==> config.mk <==
export PLATFORM = ihp-sg13g2
export DESIGN_NAME = max7219_frame_ctrl
export DESIGN_NICKNAME = d
export VERILOG_FILES = /design/src/rtl/max7219_pkg.sv /design/src/rtl/max7219_frame_buf.sv /design/src/rtl/max7219_frame_ctrl.sv
export SDC_FILE = /design/constraint.sdc
export NUM_CORES = 1
export LEC_CHECK = 0
export ABC_AREA = 1
export BUFFER_PORTS_ARGS = -buffer_cell sg13g2_buf_2
export CAP_MARGIN = 20
export CORE_MARGIN = 22
export CORE_UTILIZATION = 50
export CTS_CLUSTER_SIZE = 4
export DETAILED_ROUTE_END_ITERATION = 12
export GPL_ROUTABILITY_DRIVEN = 0
export PLACE_DENSITY_LB_ADDON = 0.15
export RECOVER_POWER = 50
export SYNTH_ARGS = -nofsm -noshare
export SYNTH_HDL_FRONTEND = slang
export SYNTH_SLANG_ARGS = --single-unit
==> constraint.sdc <==
create_clock -name clk -period 1.1 [get_ports clk]
set_input_delay 0.22 -clock clk [delete_from_list [all_inputs] [get_ports clk]]
set_output_delay 0.22 -clock clk [all_outputs]
set_load 0.01 [all_outputs]
==> src/rtl/max7219_pkg.sv <==
// Shared constants, main-FSM states and word packing for the MAX7219 frame sequencer.
package max7219_pkg;

  localparam logic [3:0] REG_NOOP      = 4'h0;
  localparam logic [3:0] REG_DIGIT0    = 4'h1;
  localparam logic [3:0] REG_DECODE    = 4'h9;
  localparam logic [3:0] REG_INTENSITY = 4'hA;
  localparam logic [3:0] REG_SCANLIM   = 4'hB;
  localparam logic [3:0] REG_SHUTDOWN  = 4'hC;
  localparam logic [3:0] REG_DISPTEST  = 4'hF;

  localparam int unsigned NUM_ROWS  = 8;
  localparam logic [2:0]  INIT_LAST = 3'd4;
  localparam logic [2:0]  ROW_LAST  = 3'd7;

  typedef enum logic [2:0] {
    ST_INIT_ISSUE,
    ST_INIT_WAIT,
    ST_IDLE,
    ST_INT_ISSUE,
    ST_INT_WAIT,
    ST_ROW_ISSUE,
    ST_ROW_WAIT,
    ST_FRAME_END
  } state_e;

  function automatic logic [15:0] make_word(input logic [3:0] addr, input logic [7:0] val);
    return {4'h0, addr, val};
  endfunction

endpackage

==> src/rtl/max7219_frame_buf.sv <==
// 8x8 frame buffer, one write port and one async read port.
// With MAX7219_DBUF_EN: front/back banks, writes to back, reads from front, swap flips them.
module max7219_frame_buf
  import max7219_pkg::*;
(
  input  logic       clk,
  input  logic       rst_n,
  input  logic       wr_en,
  input  logic [2:0] wr_row,
  input  logic [7:0] wr_data,
`ifdef MAX7219_DBUF_EN
  input  logic       swap,
`endif
  input  logic [2:0] rd_row,
  output logic [7:0] rd_data
);

`ifdef MAX7219_DBUF_EN
  logic [7:0] mem_q [2][NUM_ROWS];
  logic [7:0] mem_d [2][NUM_ROWS];
  logic       front_q, front_d;

  always_comb begin
    mem_d   = mem_q;
    front_d = front_q ^ swap;
    if (wr_en) mem_d[~front_q][wr_row] = wr_data;
  end

  always_ff @(posedge clk or negedge rst_n) begin
    if (!rst_n) begin
      front_q <= 1'b0;
      for (int unsigned b = 0; b < 2; b++)
        for (int unsigned i = 0; i < NUM_ROWS; i++)
          mem_q[b][i] <= '0;
    end else begin
      front_q <= front_d;
      mem_q   <= mem_d;
    end
  end

  assign rd_data = mem_q[front_q][rd_row];
`else
  logic [7:0] mem_q [NUM_ROWS];
  logic [7:0] mem_d [NUM_ROWS];

  always_comb begin
    mem_d = mem_q;
    if (wr_en) mem_d[wr_row] = wr_data;
  end

  always_ff @(posedge clk or negedge rst_n) begin
    if (!rst_n) begin
      for (int unsigned i = 0; i < NUM_ROWS; i++) mem_q[i] <= '0;
    end else begin
      mem_q <= mem_d;
    end
  end

  assign rd_data = mem_q[rd_row];
`endif

endmodule

==> src/rtl/max7219_frame_ctrl.sv <==
// MAX7219 sequencer: power-up register sequence, then 8 digit-register writes per frame.
// Optional double-buffered frame store with swap_req when MAX7219_DBUF_EN is defined.
module max7219_frame_ctrl
  import max7219_pkg::*;
#(
  parameter logic [2:0] SCAN_LIMIT   = 3'd7,
  parameter logic [7:0] DECODE_MODE  = 8'h00,
  parameter logic [3:0] INTENSITY0   = 4'h8,
  parameter logic       AUTO_REFRESH = 1'b1
) (
  input  logic        clk,
  input  logic        rst_n,
  input  logic        start,
  input  logic [3:0]  intensity_in,
  input  logic        wr_en,
  input  logic [2:0]  wr_row,
  input  logic [7:0]  wr_data,
`ifdef MAX7219_DBUF_EN
  input  logic        swap_req,
`endif
  input  logic        drv_rdy,
  output logic        drv_en,
  output logic [15:0] drv_data,
  output logic        init_done,
  output logic        busy,
  output logic        frame_done
);

  state_e      state_q, state_d;
  logic        hs_lo_q, hs_lo_d;
  logic [2:0]  init_idx_q, init_idx_d;
  logic [2:0]  row_q, row_d;
  logic [3:0]  cur_int_q, cur_int_d;
  logic [3:0]  pend_int_q, pend_int_d;
  logic        drv_en_q, drv_en_d;
  logic [15:0] drv_data_q, drv_data_d;
  logic        init_done_q, init_done_d;
  logic        busy_q, busy_d;
  logic        frame_done_q, frame_done_d;
  logic        in_wait, word_done, go;
  logic [7:0]  rd_data;
  logic        swap_do;

  function automatic logic [15:0] init_word(input logic [2:0] idx);
    case (idx)
      3'd0:    return make_word(REG_DISPTEST, 8'h00);
      3'd1:    return make_word(REG_SCANLIM, {5'b0, SCAN_LIMIT});
      3'd2:    return make_word(REG_DECODE, DECODE_MODE);
      3'd3:    return make_word(REG_INTENSITY, {4'h0, INTENSITY0});
      default: return make_word(REG_SHUTDOWN, 8'h01);
    endcase
  endfunction

`ifdef MAX7219_DBUF_EN
  logic swap_pend_q, swap_pend_d;

  // Swap only between frames so a frame is never built from two banks.
  always_comb begin
    swap_do     = swap_pend_q && (state_q == ST_IDLE || state_q == ST_FRAME_END);
    swap_pend_d = (swap_pend_q && !swap_do) || swap_req;
  end
`else
  assign swap_do = 1'b0;
`endif

  max7219_frame_buf u_buf (
    .clk     (clk),
    .rst_n   (rst_n),
    .wr_en   (wr_en),
    .wr_row  (wr_row),
    .wr_data (wr_data),
`ifdef MAX7219_DBUF_EN
    .swap    (swap_do),
`endif
    .rd_row  (row_q),
    .rd_data (rd_data)
  );

  always_comb begin
    state_d      = state_q;
    hs_lo_d      = hs_lo_q;
    init_idx_d   = init_idx_q;
    row_d        = row_q;
    cur_int_d    = cur_int_q;
    pend_int_d   = pend_int_q;
    drv_en_d     = 1'b0;
    drv_data_d   = drv_data_q;
    init_done_d  = init_done_q;
    frame_done_d = 1'b0;

    // Every WAIT state is split into "seen RDY low" then "RDY back high".
    in_wait   = (state_q == ST_INIT_WAIT) || (state_q == ST_INT_WAIT) ||
                (state_q == ST_ROW_WAIT);
    if (in_wait && !drv_rdy) hs_lo_d = 1'b1;
    word_done = in_wait && hs_lo_q && drv_rdy;
    go        = AUTO_REFRESH | start;

    unique case (state_q)
      ST_INIT_ISSUE: if (drv_rdy) begin
        drv_en_d   = 1'b1;
        drv_data_d = init_word(init_idx_q);
        hs_lo_d    = 1'b0;
        state_d    = ST_INIT_WAIT;
      end
      ST_INIT_WAIT: if (word_done) begin
        if (init_idx_q == INIT_LAST) begin
          init_done_d = 1'b1;
          state_d     = ST_IDLE;
        end else begin
          init_idx_d = init_idx_q + 3'd1;
          state_d    = ST_INIT_ISSUE;
        end
      end
      ST_IDLE: if (go) begin
        pend_int_d = intensity_in;
        row_d      = '0;
        state_d    = (intensity_in != cur_int_q) ? ST_INT_ISSUE : ST_ROW_ISSUE;
      end
      ST_INT_ISSUE: if (drv_rdy) begin
        drv_en_d   = 1'b1;
        drv_data_d = make_word(REG_INTENSITY, {4'h0, pend_int_q});
        hs_lo_d    = 1'b0;
        state_d    = ST_INT_WAIT;
      end
      ST_INT_WAIT: if (word_done) begin
        cur_int_d = pend_int_q;
        state_d   = ST_ROW_ISSUE;
      end
      ST_ROW_ISSUE: if (drv_rdy) begin
        drv_en_d   = 1'b1;
        drv_data_d = make_word(REG_DIGIT0 + {1'b0, row_q}, rd_data);
        hs_lo_d    = 1'b0;
        state_d    = ST_ROW_WAIT;
      end
      ST_ROW_WAIT: if (word_done) begin
        if (row_q == ROW_LAST) begin
          frame_done_d = 1'b1;
          state_d      = ST_FRAME_END;
        end else begin
          row_d   = row_q + 3'd1;
          state_d = ST_ROW_ISSUE;
        end
      end
      ST_FRAME_END: state_d = ST_IDLE;
    endcase

    busy_d = (state_d != ST_IDLE);
  end

  always_ff @(posedge clk or negedge rst_n) begin
    if (!rst_n) begin
      state_q      <= ST_INIT_ISSUE;
      hs_lo_q      <= 1'b0;
      init_idx_q   <= '0;
      row_q        <= '0;
      cur_int_q    <= INTENSITY0;
      pend_int_q   <= INTENSITY0;
      drv_en_q     <= 1'b0;
      drv_data_q   <= '0;
      init_done_q  <= 1'b0;
      busy_q       <= 1'b0;
      frame_done_q <= 1'b0;
`ifdef MAX7219_DBUF_EN
      swap_pend_q  <= 1'b0;
`endif
    end else begin
      state_q      <= state_d;
      hs_lo_q      <= hs_lo_d;
      init_idx_q   <= init_idx_d;
      row_q        <= row_d;
      cur_int_q    <= cur_int_d;
      pend_int_q   <= pend_int_d;
      drv_en_q     <= drv_en_d;
      drv_data_q   <= drv_data_d;
      init_done_q  <= init_done_d;
      busy_q       <= busy_d;
      frame_done_q <= frame_done_d;
`ifdef MAX7219_DBUF_EN
      swap_pend_q  <= swap_pend_d;
`endif
    end
  end

  assign drv_en     = drv_en_q;
  assign drv_data   = drv_data_q;
  assign init_done  = init_done_q;
  assign busy       = busy_q;
  assign frame_done = frame_done_q;

endmodule
# After elaboration in Yosys (flattened, before gate mapping)
# Cells that the tools add are included.
dict set report op_classes {
  addsub 3
  muxes 32
  magnitude_cmp 3
  n_reduce_logical 17
  eq_ne 19
  bitwise 3
}
# op count
set ops {}
lappend ops {{$bwmux 64} 1}
lappend ops {{$mux 16} 3}
lappend ops {{$pmux 16 s3} 1}
lappend ops {{$pmux 11 s4} 1}
lappend ops {{$mux 3} 9}
lappend ops {{$bmux 8 s3} 1}
lappend ops {{$demux 8 s3} 1}
lappend ops {{$mux 8} 3}
lappend ops {{$pmux 3 s8} 1}
lappend ops {{$eq 3x3->1 const B} 6}
lappend ops {{$eq 3x2->1 const B} 4}
lappend ops {{$ne 2x2->1 const B} 5}
lappend ops {{$reduce_and 3->1} 3}
lappend ops {{$ge 4x4->1 const B} 2}
lappend ops {{$mux 1} 8}
lappend ops {{$not 3->4} 2}
lappend ops {{$add 3x1->3 const B} 2}
lappend ops {{$eq 3x1->1 const B} 2}
lappend ops {{$logic_not 3->1} 2}
lappend ops {{$pmux 3 s2} 1}
lappend ops {{$add 1x3->4 const A} 1}
lappend ops {{$logic_and 1x1->1} 4}
lappend ops {{$lt 4x1->1 const B} 1}
lappend ops {{$mux 2} 2}
lappend ops {{10 further kinds} 11}
dict set report totals {
  in_bits 20
  register_bits 102
  out_inout_bits 20
  elab_cells 96
}

# Depth between registers and ports, before layout
# Gate-level depths: netlist (run 1).
dict set report logic_depth {
  depth_word 8
  depth_mapped 10
  ltp_nobuf 9
}

# Hierarchy
# A second synthesis (run 1) with hierarchy kept.
dict set report unflattened {
  cells_unflattened 610
  area_unflattened_um2 9182.5
}
# module n_inst cells_each area_each_um2 seq_area_each_um2
set by_module_without_submodules {}
lappend by_module_without_submodules {max7219_frame_buf 1 422 6047.4 3135.3}
lappend by_module_without_submodules {max7219_frame_ctrl 1 188 3135.1 1665.6}

# Worst setup path after synthesis (run 1)
# No wires, ideal clock.
dict set report synth_timing {
  path_kind {register to register}
  from {reg state_q[1]}
  to {reg drv_data_q[11] (netlist: drv_data[11])}
  stages_incl_launch_ff 10
  t_required_ns 0.973
  setup_ns 0.127
  synth_period_minus_slack_ns 0.945
  slack_ns 0.155
  n_path_buf 2
  arrival_time_ns 0.818
  cell_sequence {dfrbpq_1 -> buf_16 -> inv_8 -> nand3_1 -> nand2_2 -> nand2_2 -> nand2_2 -> buf_8 -> o21ai_1 -> o21ai_1}
}
dict set report synth_between {
  elab_chain_len 3
  elab_cells_between_ends 9
  classes_between {5 x eq/ne; 1 x mux; 3 x reduce/logical}
}
# item line
set synth_rtl {}
lappend synth_rtl {{from (decl)} max7219_frame_ctrl.sv:29} ;# state_e state_q, state_d;
lappend synth_rtl {{from (signal assigned)} max7219_frame_ctrl.sv:167} ;# state_q <= state_d;
lappend synth_rtl {{$eq 3x2->1, or another cell as far along} max7219_frame_ctrl.sv:98} ;# unique case (state_q)
lappend synth_rtl {{$ne 2x2->1 (no source line) or $reduce_bool 3->1 (tied branches)} n/a}
lappend synth_rtl {{$reduce_and 4->1 (no source line)} n/a}
lappend synth_rtl {{to (signal assigned)} max7219_frame_ctrl.sv:174} ;# drv_data_q <= drv_data_d;
lappend synth_rtl {{to (decl)} max7219_frame_ctrl.sv:36} ;# logic [15:0] drv_data_q, drv_data_d;
# Several ways; a longest one is shown, not always the timed one.
# A chain may end at the register's enable or synchronous reset.

# Worst setup path in the final report (run 1)
dict set report layout_timing {
  from {reg state_q[2]}
  to {reg drv_data_q[9] (netlist: drv_data[9])}
}
# The elaborated chain is that of the path after synthesis.

==> results of run 1 <==
[power breakdown]
group / internal, µW / total (µW) / switching (µW)
Sequential: 6130 / 6550 / 419
Clock: 1140 / 2030 / 892
Combinational: 1270 / 2970 / 1700
[layout make-up]
type,instances,area share
multi-input cells,371,0.335
repair buffers,117,0.101
tie cells,4,0.00293
clock buffers,17,0.0395
flip-flops and latches,98,0.485
clock inverters,14,0.00768
inverters,46,0.0287
[flip-flops by register name (all words and copies together), names as in the netlist]
name	cells
drv_en	1
init_done	1
frame_done	1
hs_lo_q	1
cur_int_q	4
drv_data	12
u_buf.mem_q	64
init_idx_q	3
state_q	3
row_q	3
busy	1
pend_int_q	4
[cells by family after synthesis]
group,Yosys count
simple gates,243
buf+inv,77
other cells,1
flops,98
mux,8
compound gates,113
xor+xnor,7
[critical path, cell delays in order, from the launching register on]
cell and delay (ns):
dfrbpq_2 0.24, buf_1 0.09, nand3_1 0.13, nand2_2 0.06
nand2_2 0.06, nand2_2 0.08, buf_1 0.12, mux2_1 0.16
[metrics by stage]
step / setup TNS (ns) / hold slack [ns] / utilization / instance area [µm²]
floorplan: 0 / 0.266 / - / 8780
global route: -0.0734 / 0.0289 / 0.585 / 9920
global placement: -0.00739 / 0.276 / 0.552 / 9360
finish: 0 / 0.0417 / 0.585 / 9920
CTS: 0 / 0.0249 / 0.580 / 9840
detailed placement: -0.0408 / 0.279 / 0.552 / 9360
[cell usage after synthesis, types with 10 or more instances]
cell / count
o21ai_1: 73
nor2_1: 41
nor2_2: 13
nand2_1: 103
a21oi_1: 33
buf_2: 10
dfrbpq_1: 98
buf_1: 15
nand2b_1: 16
nand3_1: 49
inv_1: 40
[per-layer routing]
layer	share of wire	vias to the layer above
Metal5	0	-
Metal4	0.017	0
Metal3	0.46	50
Metal2	0.52	1821
Metal1	-	2086
[final timing paths]
check,slack (ns),start,endpoint,cells after the start
max in group asynchronous,0.47,rst_n,u_buf.mem_q[11]$_DFFE_PN0P_,3
worst min-delay path,0.04,intensity_in[3],pend_int_q[3]$_DFFE_PN1P_,2
worst max-delay path,0.05,state_q[2]$_DFF_PN0_,drv_data[9]$_DFFE_PN0P_,7
worst min register to register,0.29,u_buf.mem_q[24]$_DFFE_PN0P_,u_buf.mem_q[24]$_DFFE_PN0P_,2
worst max register to register,0.05,state_q[2]$_DFF_PN0_,drv_data[9]$_DFFE_PN0P_,7
min in group asynchronous,0.28,rst_n,drv_data[11]$_DFFE_PN0P_,2
[repair_timing]
item,in CTS,in global routing
setup buffers,0,12
pin swaps,0,2
resized for setup,3,12
hold endpoints to repair,0,0
endpoints found under the setup margin,3,14
==> results.py, run 1 <==
metrics = {
    "place": {
        "dp_cells": 624,
        "dp_hpwl_um": 12500,
        "port_buffers": 34,
        "place_ws_ns": -0.0408,
    },
    "grt": {
        "grt_use_metal4": 0.00117,
        "grt_pass1_wl_um": 25800,
        "grt_pass1_vias": 4089,
        "grt_antenna_before_repair": 0,
        "grt_use_total": 0.0720,
        "grt-ovfl-total": 0,
        "top_usage_layer": "Metal2",
        "use_metal3": 0.120,
        "grt_max_degree": 17,
        "use_metal2": 0.172,
    },
    "detailed_routing": {
        "postRouteAntennaNets": 0,
        "vias": 3957,
        "dr.pass1.iters": 4,
        "wl_metal4_um": 274,
        "via_per_inst": 5.93,
        "wl_per_cell_um": 24.2,
        "drt_iter0_drc": 124,
        "metal2_length_um": 8430,
        "routed_wl_um": 16200,
        "drc": 0,
        "metal3_length_um": 7450,
    },
    "run_status": {
        "status": "complete, but fails checks",
        "violations": "fanout limit",
    },
    "floorplanning": {
        "die_x_um": 176,
        "start_util": 0.516,
        "num_rows": 34,
        "num_io_pins": 40,
        "dieHeight_um": 176,
        "fp.coreArea_um2": 17000,
        "tap_cells": 0,
        "die_area_um2": 31100,
    },
    "cells_and_area": {
        "instances_no_fill": 667,
        "layout_commonest_cell": "nand2_1",
        "fill_cells": 958,
        "area_growth_pct": 13.3,
        "n_antenna_cell": 0,
        "multiInputGateArea_um2": 3330,
        "ff_latch_area_um2": 4810,
        "layout_common_cells": "nand2_1, dfrbpq_1, o21ai_1",
        "drive_gt1_frac": 0.159,
        "layout.nets": 675,
    },
    "sta": {
        "fin_crit_ns": 1.05,
        "finalMaxSlewViolations": 0,
        "max_freq_mhz": 948,
        "drv_fanout": 1,
        "tightest_slew_ns": 0.255,
        "setup_slack_ns": 0.0451,
        "hold_viol": 0,
        "fin_skew_ns": 0.00340,
        "min_period_over_period": 0.959,
        "setup_violations": 0,
        "slew_headroom": 0.898,
    },
    "clock_network": {
        "cts.sinks": 98,
        "cts_tree": "built",
        "cts_hold_buffers": 0,
        "clk_path_buf_depth": 2,
        "clk_latency_ns": 0.33,
        "cts_made_buffers": 17,
        "cts_root_buf": "buf_4",
        "path_clk_slew_ns": 0.04,
        "htree_levels": 4,
    },
    "logic_synthesis": {
        "synthMuxAreaShare": 0.0166,
        "synthCells": 547,
        "ys.warnings.count": 1,
        "synth.area.top_cells": "dfrbpq_1, nand2_1, o21ai_1",
        "synth_area_leader_cell": "dfrbpq_1",
        "ys_seq_area_frac": 0.548,
        "synth_compound_gate_area_share": 0.120,
        "synth-seq-cells": 98,
        "synth_comb_area_leader": "simple AND/OR/NAND/NOR gates",
        "postSynthAreaPerCell_um2": 16.0,
        "synth.distinct_cells": 33,
        "synth_top_area_share": 0.548,
        "yosys.area_share.simple": 0.231,
        "synth_ff_type": "dfrbpq_1",
        "syn_area_um2": 8760,
        "synth_xor_xnor_area_share": 0.0116,
    },
    "power_and_ir_drop": {
        "leakage_uw": 0.484,
        "powerDensity_nw_per_um2": 1160,
        "ir_drop_v": 0.0215,
        "total_power_uw": 11500,
    },
    "critical_path": {
        "crit_type": "flip-flop to flip-flop",
        "setup.worst_path.end_class": "flip-flop",
        "crit_path_max_fanout": 7,
        "start_kind": "flip-flop",
        "arrival_ns": 1.27,
        "cp_data_required_time_ns": 1.32,
    },
    "run": {
        "drv_cap": 0,
    },
    "min_path": {
        "hold_class": "input port to flip-flop",
    },
}
Note: power is estimated with default switching activity, not from simulation.
==> inputs of run 2 (changes only) <==
--- a/config.mk
+++ b/config.mk
@@ -8,6 +8,7 @@
 export ABC_AREA = 1
 export BUFFER_PORTS_ARGS = -buffer_cell sg13g2_buf_2
 export CAP_MARGIN = 20
+export CORE_ASPECT_RATIO = 1.25
 export CORE_MARGIN = 22
 export CORE_UTILIZATION = 50
 export CTS_CLUSTER_SIZE = 4
==> run 2 against run 1 <==
Against the previous run: the run still ends with fanout limit unresolved; global-route usage up 0.30 points; flip-flop and latch count unchanged; fmax about the same; count of clock-buffer cells in the layout unchanged; worst hold slack better by 0.041 ns; clock skew about the same; critical path type unchanged.
==> results.py, run 2 (synthesis gave the netlist of run 1 again) <==
metrics = {
    "cells_and_area": {
        "largest_reg_flops": 64,
        "layout.nets": 661,
        "drive_gt1_frac": 0.162,
        "top_register": "u_buf.mem_q",
        "layout_commonest_cell": "nand2_1",
        "n_antenna_cell": 0,
        "instances_no_fill": 653,
        "layout_common_cells": "nand2_1, dfrbpq_1, o21ai_1",
        "area_growth_pct": 16.3,
    },
    "critical_path": {
        "rr_worst_depth": 9,
        "arrival_ns": 1.23,
        "path_cells": "buf_8, nor2_2, buf_1, buf_1, nand2_1, nor2b_1, nand2_1, nand3_1, a21oi_2",
        "slowest_delay_ns": 0.21,
        "r2r_end": "drv_data[2]$_DFFE_PN0P_",
        "cp_data_required_time_ns": 1.28,
        "crit_slowest_cell": "dfrbpq_2",
        "critical_path.endpoint": "drv_data[2]$_DFFE_PN0P_",
        "crit_type": "flip-flop to flip-flop",
        "crit_start": "row_q[0]$_DFFE_PN0P_",
        "path_buf_inv": 3,
        "setup.worst_path.end_class": "flip-flop",
        "rrSetupSlack_ns": 0.04,
        "rr_startpoint": "row_q[0]$_DFFE_PN0P_",
        "cp_top_family": "simple AND/OR/NAND/NOR gates",
        "crit_cells": 9,
        "crit_path_max_fanout": 6,
        "start_kind": "flip-flop",
    },
    "place": {
        "dp_cells": 619,
        "dp_hpwl_um": 12900,
        "port_buffers": 34,
    },
    "floorplanning": {
        "die_area_um2": 31200,
        "num_io_pins": 40,
        "fp.coreArea_um2": 17000,
        "num_rows": 38,
        "start_util": 0.516,
        "tap_cells": 0,
        "dieHeight_um": 192,
        "die_x_um": 162,
    },
    "detailed_routing": {
        "dr.pass1.iters": 6,
        "wl_per_cell_um": 25.3,
        "drc": 0,
        "vias": 3943,
        "metal3_length_um": 6250,
        "highest_layer": "Metal5",
        "drt_iter0_drc": 193,
        "metal2_length_um": 9830,
        "postRouteAntennaNets": 0,
        "routed_wl_um": 16500,
        "via_per_inst": 6.04,
        "wl_metal4_um": 399,
    },
    "min_path": {
        "hold_class": "input port to flip-flop",
    },
    "clock_network": {
        "htree_levels": 4,
        "cts_root_buf": "buf_8",
        "path_clk_slew_ns": 0.03,
        "cts_hold_buffers": 0,
        "cts_tree": "built",
        "clk_latency_ns": 0.30,
        "cts_made_buffers": 17,
        "cts.sinks": 98,
        "clk_path_buf_depth": 2,
    },
    "run_status": {
        "status": "complete, but fails checks",
        "violations": "fanout limit",
    },
    "sta": {
        "finalMaxSlewViolations": 0,
        "drv_fanout": 1,
        "hold_viol": 0,
        "fin_crit_ns": 1.06,
        "rsz0062_at_grt": "true",
        "max_freq_mhz": 947,
        "setup_violations": 0,
        "slew_headroom": 0.907,
        "min_period_over_period": 0.960,
        "tightest_slew_ns": 0.234,
        "hold_ws_ns": 0.0828,
        "fin_skew_ns": 0.00330,
    },
    "grt": {
        "grt_use_total": 0.0750,
        "grt_antenna_before_repair": 0,
        "grt_pass1_wl_um": 25900,
        "grt_pass1_vias": 3876,
        "grt-ovfl-total": 0,
        "grt_max_degree": 17,
    },
    "run": {
        "drv_cap": 0,
    },
    "power_and_ir_drop": {
        "powerDensity_nw_per_um2": 1260,
        "leakage_uw": 0.488,
        "ir_drop_v": 0.0204,
    },
}
[run 2: cell count changes in the layout (fill, tap and decap cells not counted), moves of 2 or more]
cell / delta
buf_16: +16
buf_1: -14
buf_8: -14
nor3_1: +2
nor3_2: -2
[run 2: timing repair]
item	4_1_cts	5_1_grt
pin swaps	1	6
resized for setup	2	13
setup endpoints to repair	2	14
endpoints found under the hold margin	0	0
setup buffers	0	3
[run 2: layout make-up]
class	count	area [µm²]
Fill cell	893	6780
Inverter	46	285
Tie cell	4	29.0
Clock buffer	17	749
Clock inverter	14	76.2
Multi-Input combinational cell	371	3320
Timing Repair Buffer	103	918
Sequential cell	98	4810
[run 2: stage by stage]
| stage | total power [µW] | util | cell area (µm²) | worst slack, ns | TNS [ns] |
|---|---|---|---|---|---|
| after floorplan | 8490 | - | 8780 | 0.155 | 0 |
| after global placement | 9390 | 0.551 | 9350 | 0.0276 | 0 |
| after detailed placement | 9460 | 0.551 | 9350 | 0.00761 | 0 |
| after CTS | 12800 | 0.601 | 10200 | 0.00200 | 0 |
| after global routing | 13400 | 0.600 | 10200 | -0.00603 | -0.00603 |
| final | 12800 | 0.600 | 10200 | 0.0443 | 0 |
[run 2: layer usage]
| metal | vias up | track usage |
|---|---|---|
| Metal1 | 2061 | - |
| Metal2 | 1816 | 0.212 |
| Metal3 | 62 | 0.101 |
| Metal4 | 4 | 0 |
| Metal5 | - | 0 |
[run 2: how the worst min path moves through the flow]
stage,startpoint,end,slack [ns],cells after the start
2_1_floorplan,u_buf.mem_q[24]$_DFFE_PN0P_,u_buf.mem_q[24]$_DFFE_PN0P_,0.27,2
3_3_place_gp,init_done$_DFFE_PN0P_,init_done$_DFFE_PN0P_,0.27,1
3_5_place_dp,init_done$_DFFE_PN0P_,init_done$_DFFE_PN0P_,0.28,1
4_1_cts,intensity_in[3],pend_int_q[3]$_DFFE_PN1P_,0.06,2
5_1_grt,intensity_in[3],pend_int_q[3]$_DFFE_PN1P_,0.06,2
6_report,intensity_in[3],pend_int_q[3]$_DFFE_PN1P_,0.08,2
[run 2: power by group]
| part | switching [µW] | internal [µW] |
|---|---|---|
| registers | 429 | 6140 |
| logic | 1700 | 1250 |
| clock network | 1060 | 2210 |
[run 2: worst reg2reg max path, stage by stage, from the launching register on]
cell,delay [ns]
dfrbpq_2,0.21
buf_8,0.09
nor2_2,0.13
buf_1,0.10
buf_1,0.08
nand2_1,0.05
nor2b_1,0.07
nand2_1,0.03
nand3_1,0.10
a21oi_2,0.07
==> inputs of run 3 (changes only) <==
--- a/config.mk
+++ b/config.mk
@@ -11,6 +11,7 @@
 export CORE_ASPECT_RATIO = 1.25
 export CORE_MARGIN = 22
 export CORE_UTILIZATION = 50
+export CTS_BUF_LIST = sg13g2_buf_4
 export CTS_CLUSTER_SIZE = 4
 export DETAILED_ROUTE_END_ITERATION = 12
 export GPL_ROUTABILITY_DRIVEN = 0
==> run 3 against run 2 <==
Against the previous run: the flow still finishes with violations (fanout limit); combinational power shrank 2%; setup slack lost 0.0056 ns; flip-flop and latch count is the same; final area shrank 5.2%; clock skew is 0.00063 ns higher; count of clock-buffer cells in the layout stayed put; fmax fell by 0.53%; core utilization shrank 3.1 points; cell count unchanged; die area is the same.
==> results.py, run 3 (synthesis gave the netlist of run 1 again) <==
metrics = {
    "run_status": {
        "status": "complete, but fails checks",
        "violations": "fanout limit",
    },
    "min_path": {
        "hold_start": "intensity_in[3]",
        "holdPathStages": 2,
        "holdPathEnd": "pend_int_q[3]$_DFFE_PN1P_",
        "hold_class": "input port to flip-flop",
    },
    "detailed_routing": {
        "via_per_inst": 6.03,
        "drt_iter0_drc": 213,
        "wl_metal4_um": 735,
        "wl_per_cell_um": 25.1,
        "vias": 3937,
        "postRouteAntennaNets": 0,
        "metal3_length_um": 6240,
        "dr.pass1.iters": 4,
        "metal2_length_um": 9400,
        "routed_wl_um": 16400,
        "drc": 0,
    },
    "floorplanning": {
        "num_io_pins": 40,
        "die_x_um": 162,
        "die_area_um2": 31200,
        "num_rows": 38,
        "start_util": 0.516,
        "tap_cells": 0,
        "fp.coreArea_um2": 17000,
        "dieHeight_um": 192,
    },
    "clock_network": {
        "cts_tree": "built",
        "cts.sinks": 98,
        "cts_made_buffers": 17,
        "clk_latency_ns": 0.30,
        "path_clk_slew_ns": 0.05,
        "cts_hold_buffers": 0,
        "clk_path_buf_depth": 2,
        "cts_root_buf": "buf_4",
        "htree_levels": 4,
    },
    "critical_path": {
        "rr_worst_depth": 9,
        "crit_start": "row_q[0]$_DFFE_PN0P_",
        "setup.worst_path.end_class": "flip-flop",
        "rrSetupSlack_ns": 0.04,
        "crit_type": "flip-flop to flip-flop",
        "r2r_end": "drv_data[2]$_DFFE_PN0P_",
        "arrival_ns": 1.25,
        "rr_startpoint": "row_q[0]$_DFFE_PN0P_",
        "cp_data_required_time_ns": 1.29,
        "crit_path_max_fanout": 6,
        "start_kind": "flip-flop",
    },
    "grt": {
        "grt_antenna_before_repair": 0,
        "grt_max_degree": 17,
        "grt-ovfl-total": 0,
        "grt_pass1_wl_um": 25700,
        "grt_pass1_vias": 3882,
        "grt_use_total": 0.0744,
    },
    "cells_and_area": {
        "layout.nets": 661,
        "drive_gt1_frac": 0.159,
        "post-route-util": 0.569,
        "layout_common_cells": "nand2_1, dfrbpq_1, o21ai_1",
        "n_antenna_cell": 0,
        "top_register": "u_buf.mem_q",
        "area_growth_pct": 10.3,
        "fill_cells": 932,
        "layout_commonest_cell": "nand2_1",
        "design_area_um2": 9660,
        "largest_reg_flops": 64,
    },
    "place": {
        "port_buffers": 34,
        "dp_hpwl_um": 12900,
        "place_area_um2": 9350,
    },
    "sta": {
        "slew_headroom": 0.906,
        "fin_skew_ns": 0.00392,
        "setup_violations": 0,
        "rsz0062_at_grt": "false",
        "tightest_slew_ns": 0.236,
        "hold_viol": 0,
        "fin_crit_ns": 1.06,
        "min_period_over_period": 0.965,
        "finalMaxSlewViolations": 0,
        "drv_fanout": 1,
        "finalSetupTns_ns": 0,
        "max_freq_mhz": 942,
    },
    "power_and_ir_drop": {
        "ir_drop_v": 0.0170,
        "leakage_uw": 0.504,
        "powerDensity_nw_per_um2": 1120,
        "total_power_uw": 10800,
    },
    "run": {
        "drv_cap": 0,
    },
}
run 3: worst max-delay path by stage:
| stage | end | slack (ns) | depth (start not counted) |
|---|---|---|---|
| after floorplan | drv_data[11]$_DFFE_PN0P_ | 0.16 | 9 |
| after global placement | busy$_DFF_PN0_ | 0.03 | 6 |
| after detailed placement | drv_data[4]$_DFFE_PN0P_ | 0.008 | 7 |
| after CTS | drv_data[4]$_DFFE_PN0P_ | 0.003 | 7 |
| after global routing | drv_data[4]$_DFFE_PN0P_ | 0.003 | 7 |
| final | drv_data[2]$_DFFE_PN0P_ | 0.04 | 9 |
run 3: worst max-delay path, stage by stage (launching register included):
cell and delay, ns:
dfrbpq_2 0.22, buf_4 0.11, nor2_2 0.12, buf_1 0.10, buf_1 0.08, nand2_1 0.05, nor2b_1 0.07, nand2_1 0.03
nand3_1 0.11, a21oi_2 0.07
run 3: per-stage QoR:
step                      std cells  hold slack (ns)  setup slack, ns
final                           653           0.0785           0.0387
after global routing            653           0.0406          0.00266
after CTS                       650           0.0549          0.00259
after detailed placement        619            0.276          0.00761
after global placement          619            0.273           0.0276
after floorplan                 550            0.266            0.155
run 3: repair_timing:
item | 4_1_cts | 5_1_grt
resized for setup | 2 | 9
pin swaps | 1 | 4
setup buffers | 0 | 3
endpoints found under the setup margin | 1 | 16
run 3: power breakdown:
| group | internal (µW) | switching [µW] |
|---|---|---|
| combinational | 1220 | 1670 |
| clock | 603 | 780 |
| sequential | 6120 | 425 |
| total | 7940 | 2880 |
run 3: area by class of cell:
cell class	instances	area [µm²]	area share
Timing Repair Buffer	103	896	0.0928
Tie cell	4	29.0	0.00301
Clock inverter	14	76.2	0.00789
Sequential cell	98	4810	0.498
Clock buffer	17	247	0.0255
Inverter	46	287	0.0297
Multi-Input combinational cell	371	3310	0.343
run 3: routing by layer:
layer / share of wire / global-route usage / vias up
Metal5: 0.00037 / 0 / -
Metal4: 0.045 / 0.00235 / 2
Metal3: 0.38 / 0.0973 / 79
Metal2: 0.57 / 0.212 / 1801
Metal1: - / - / 2055
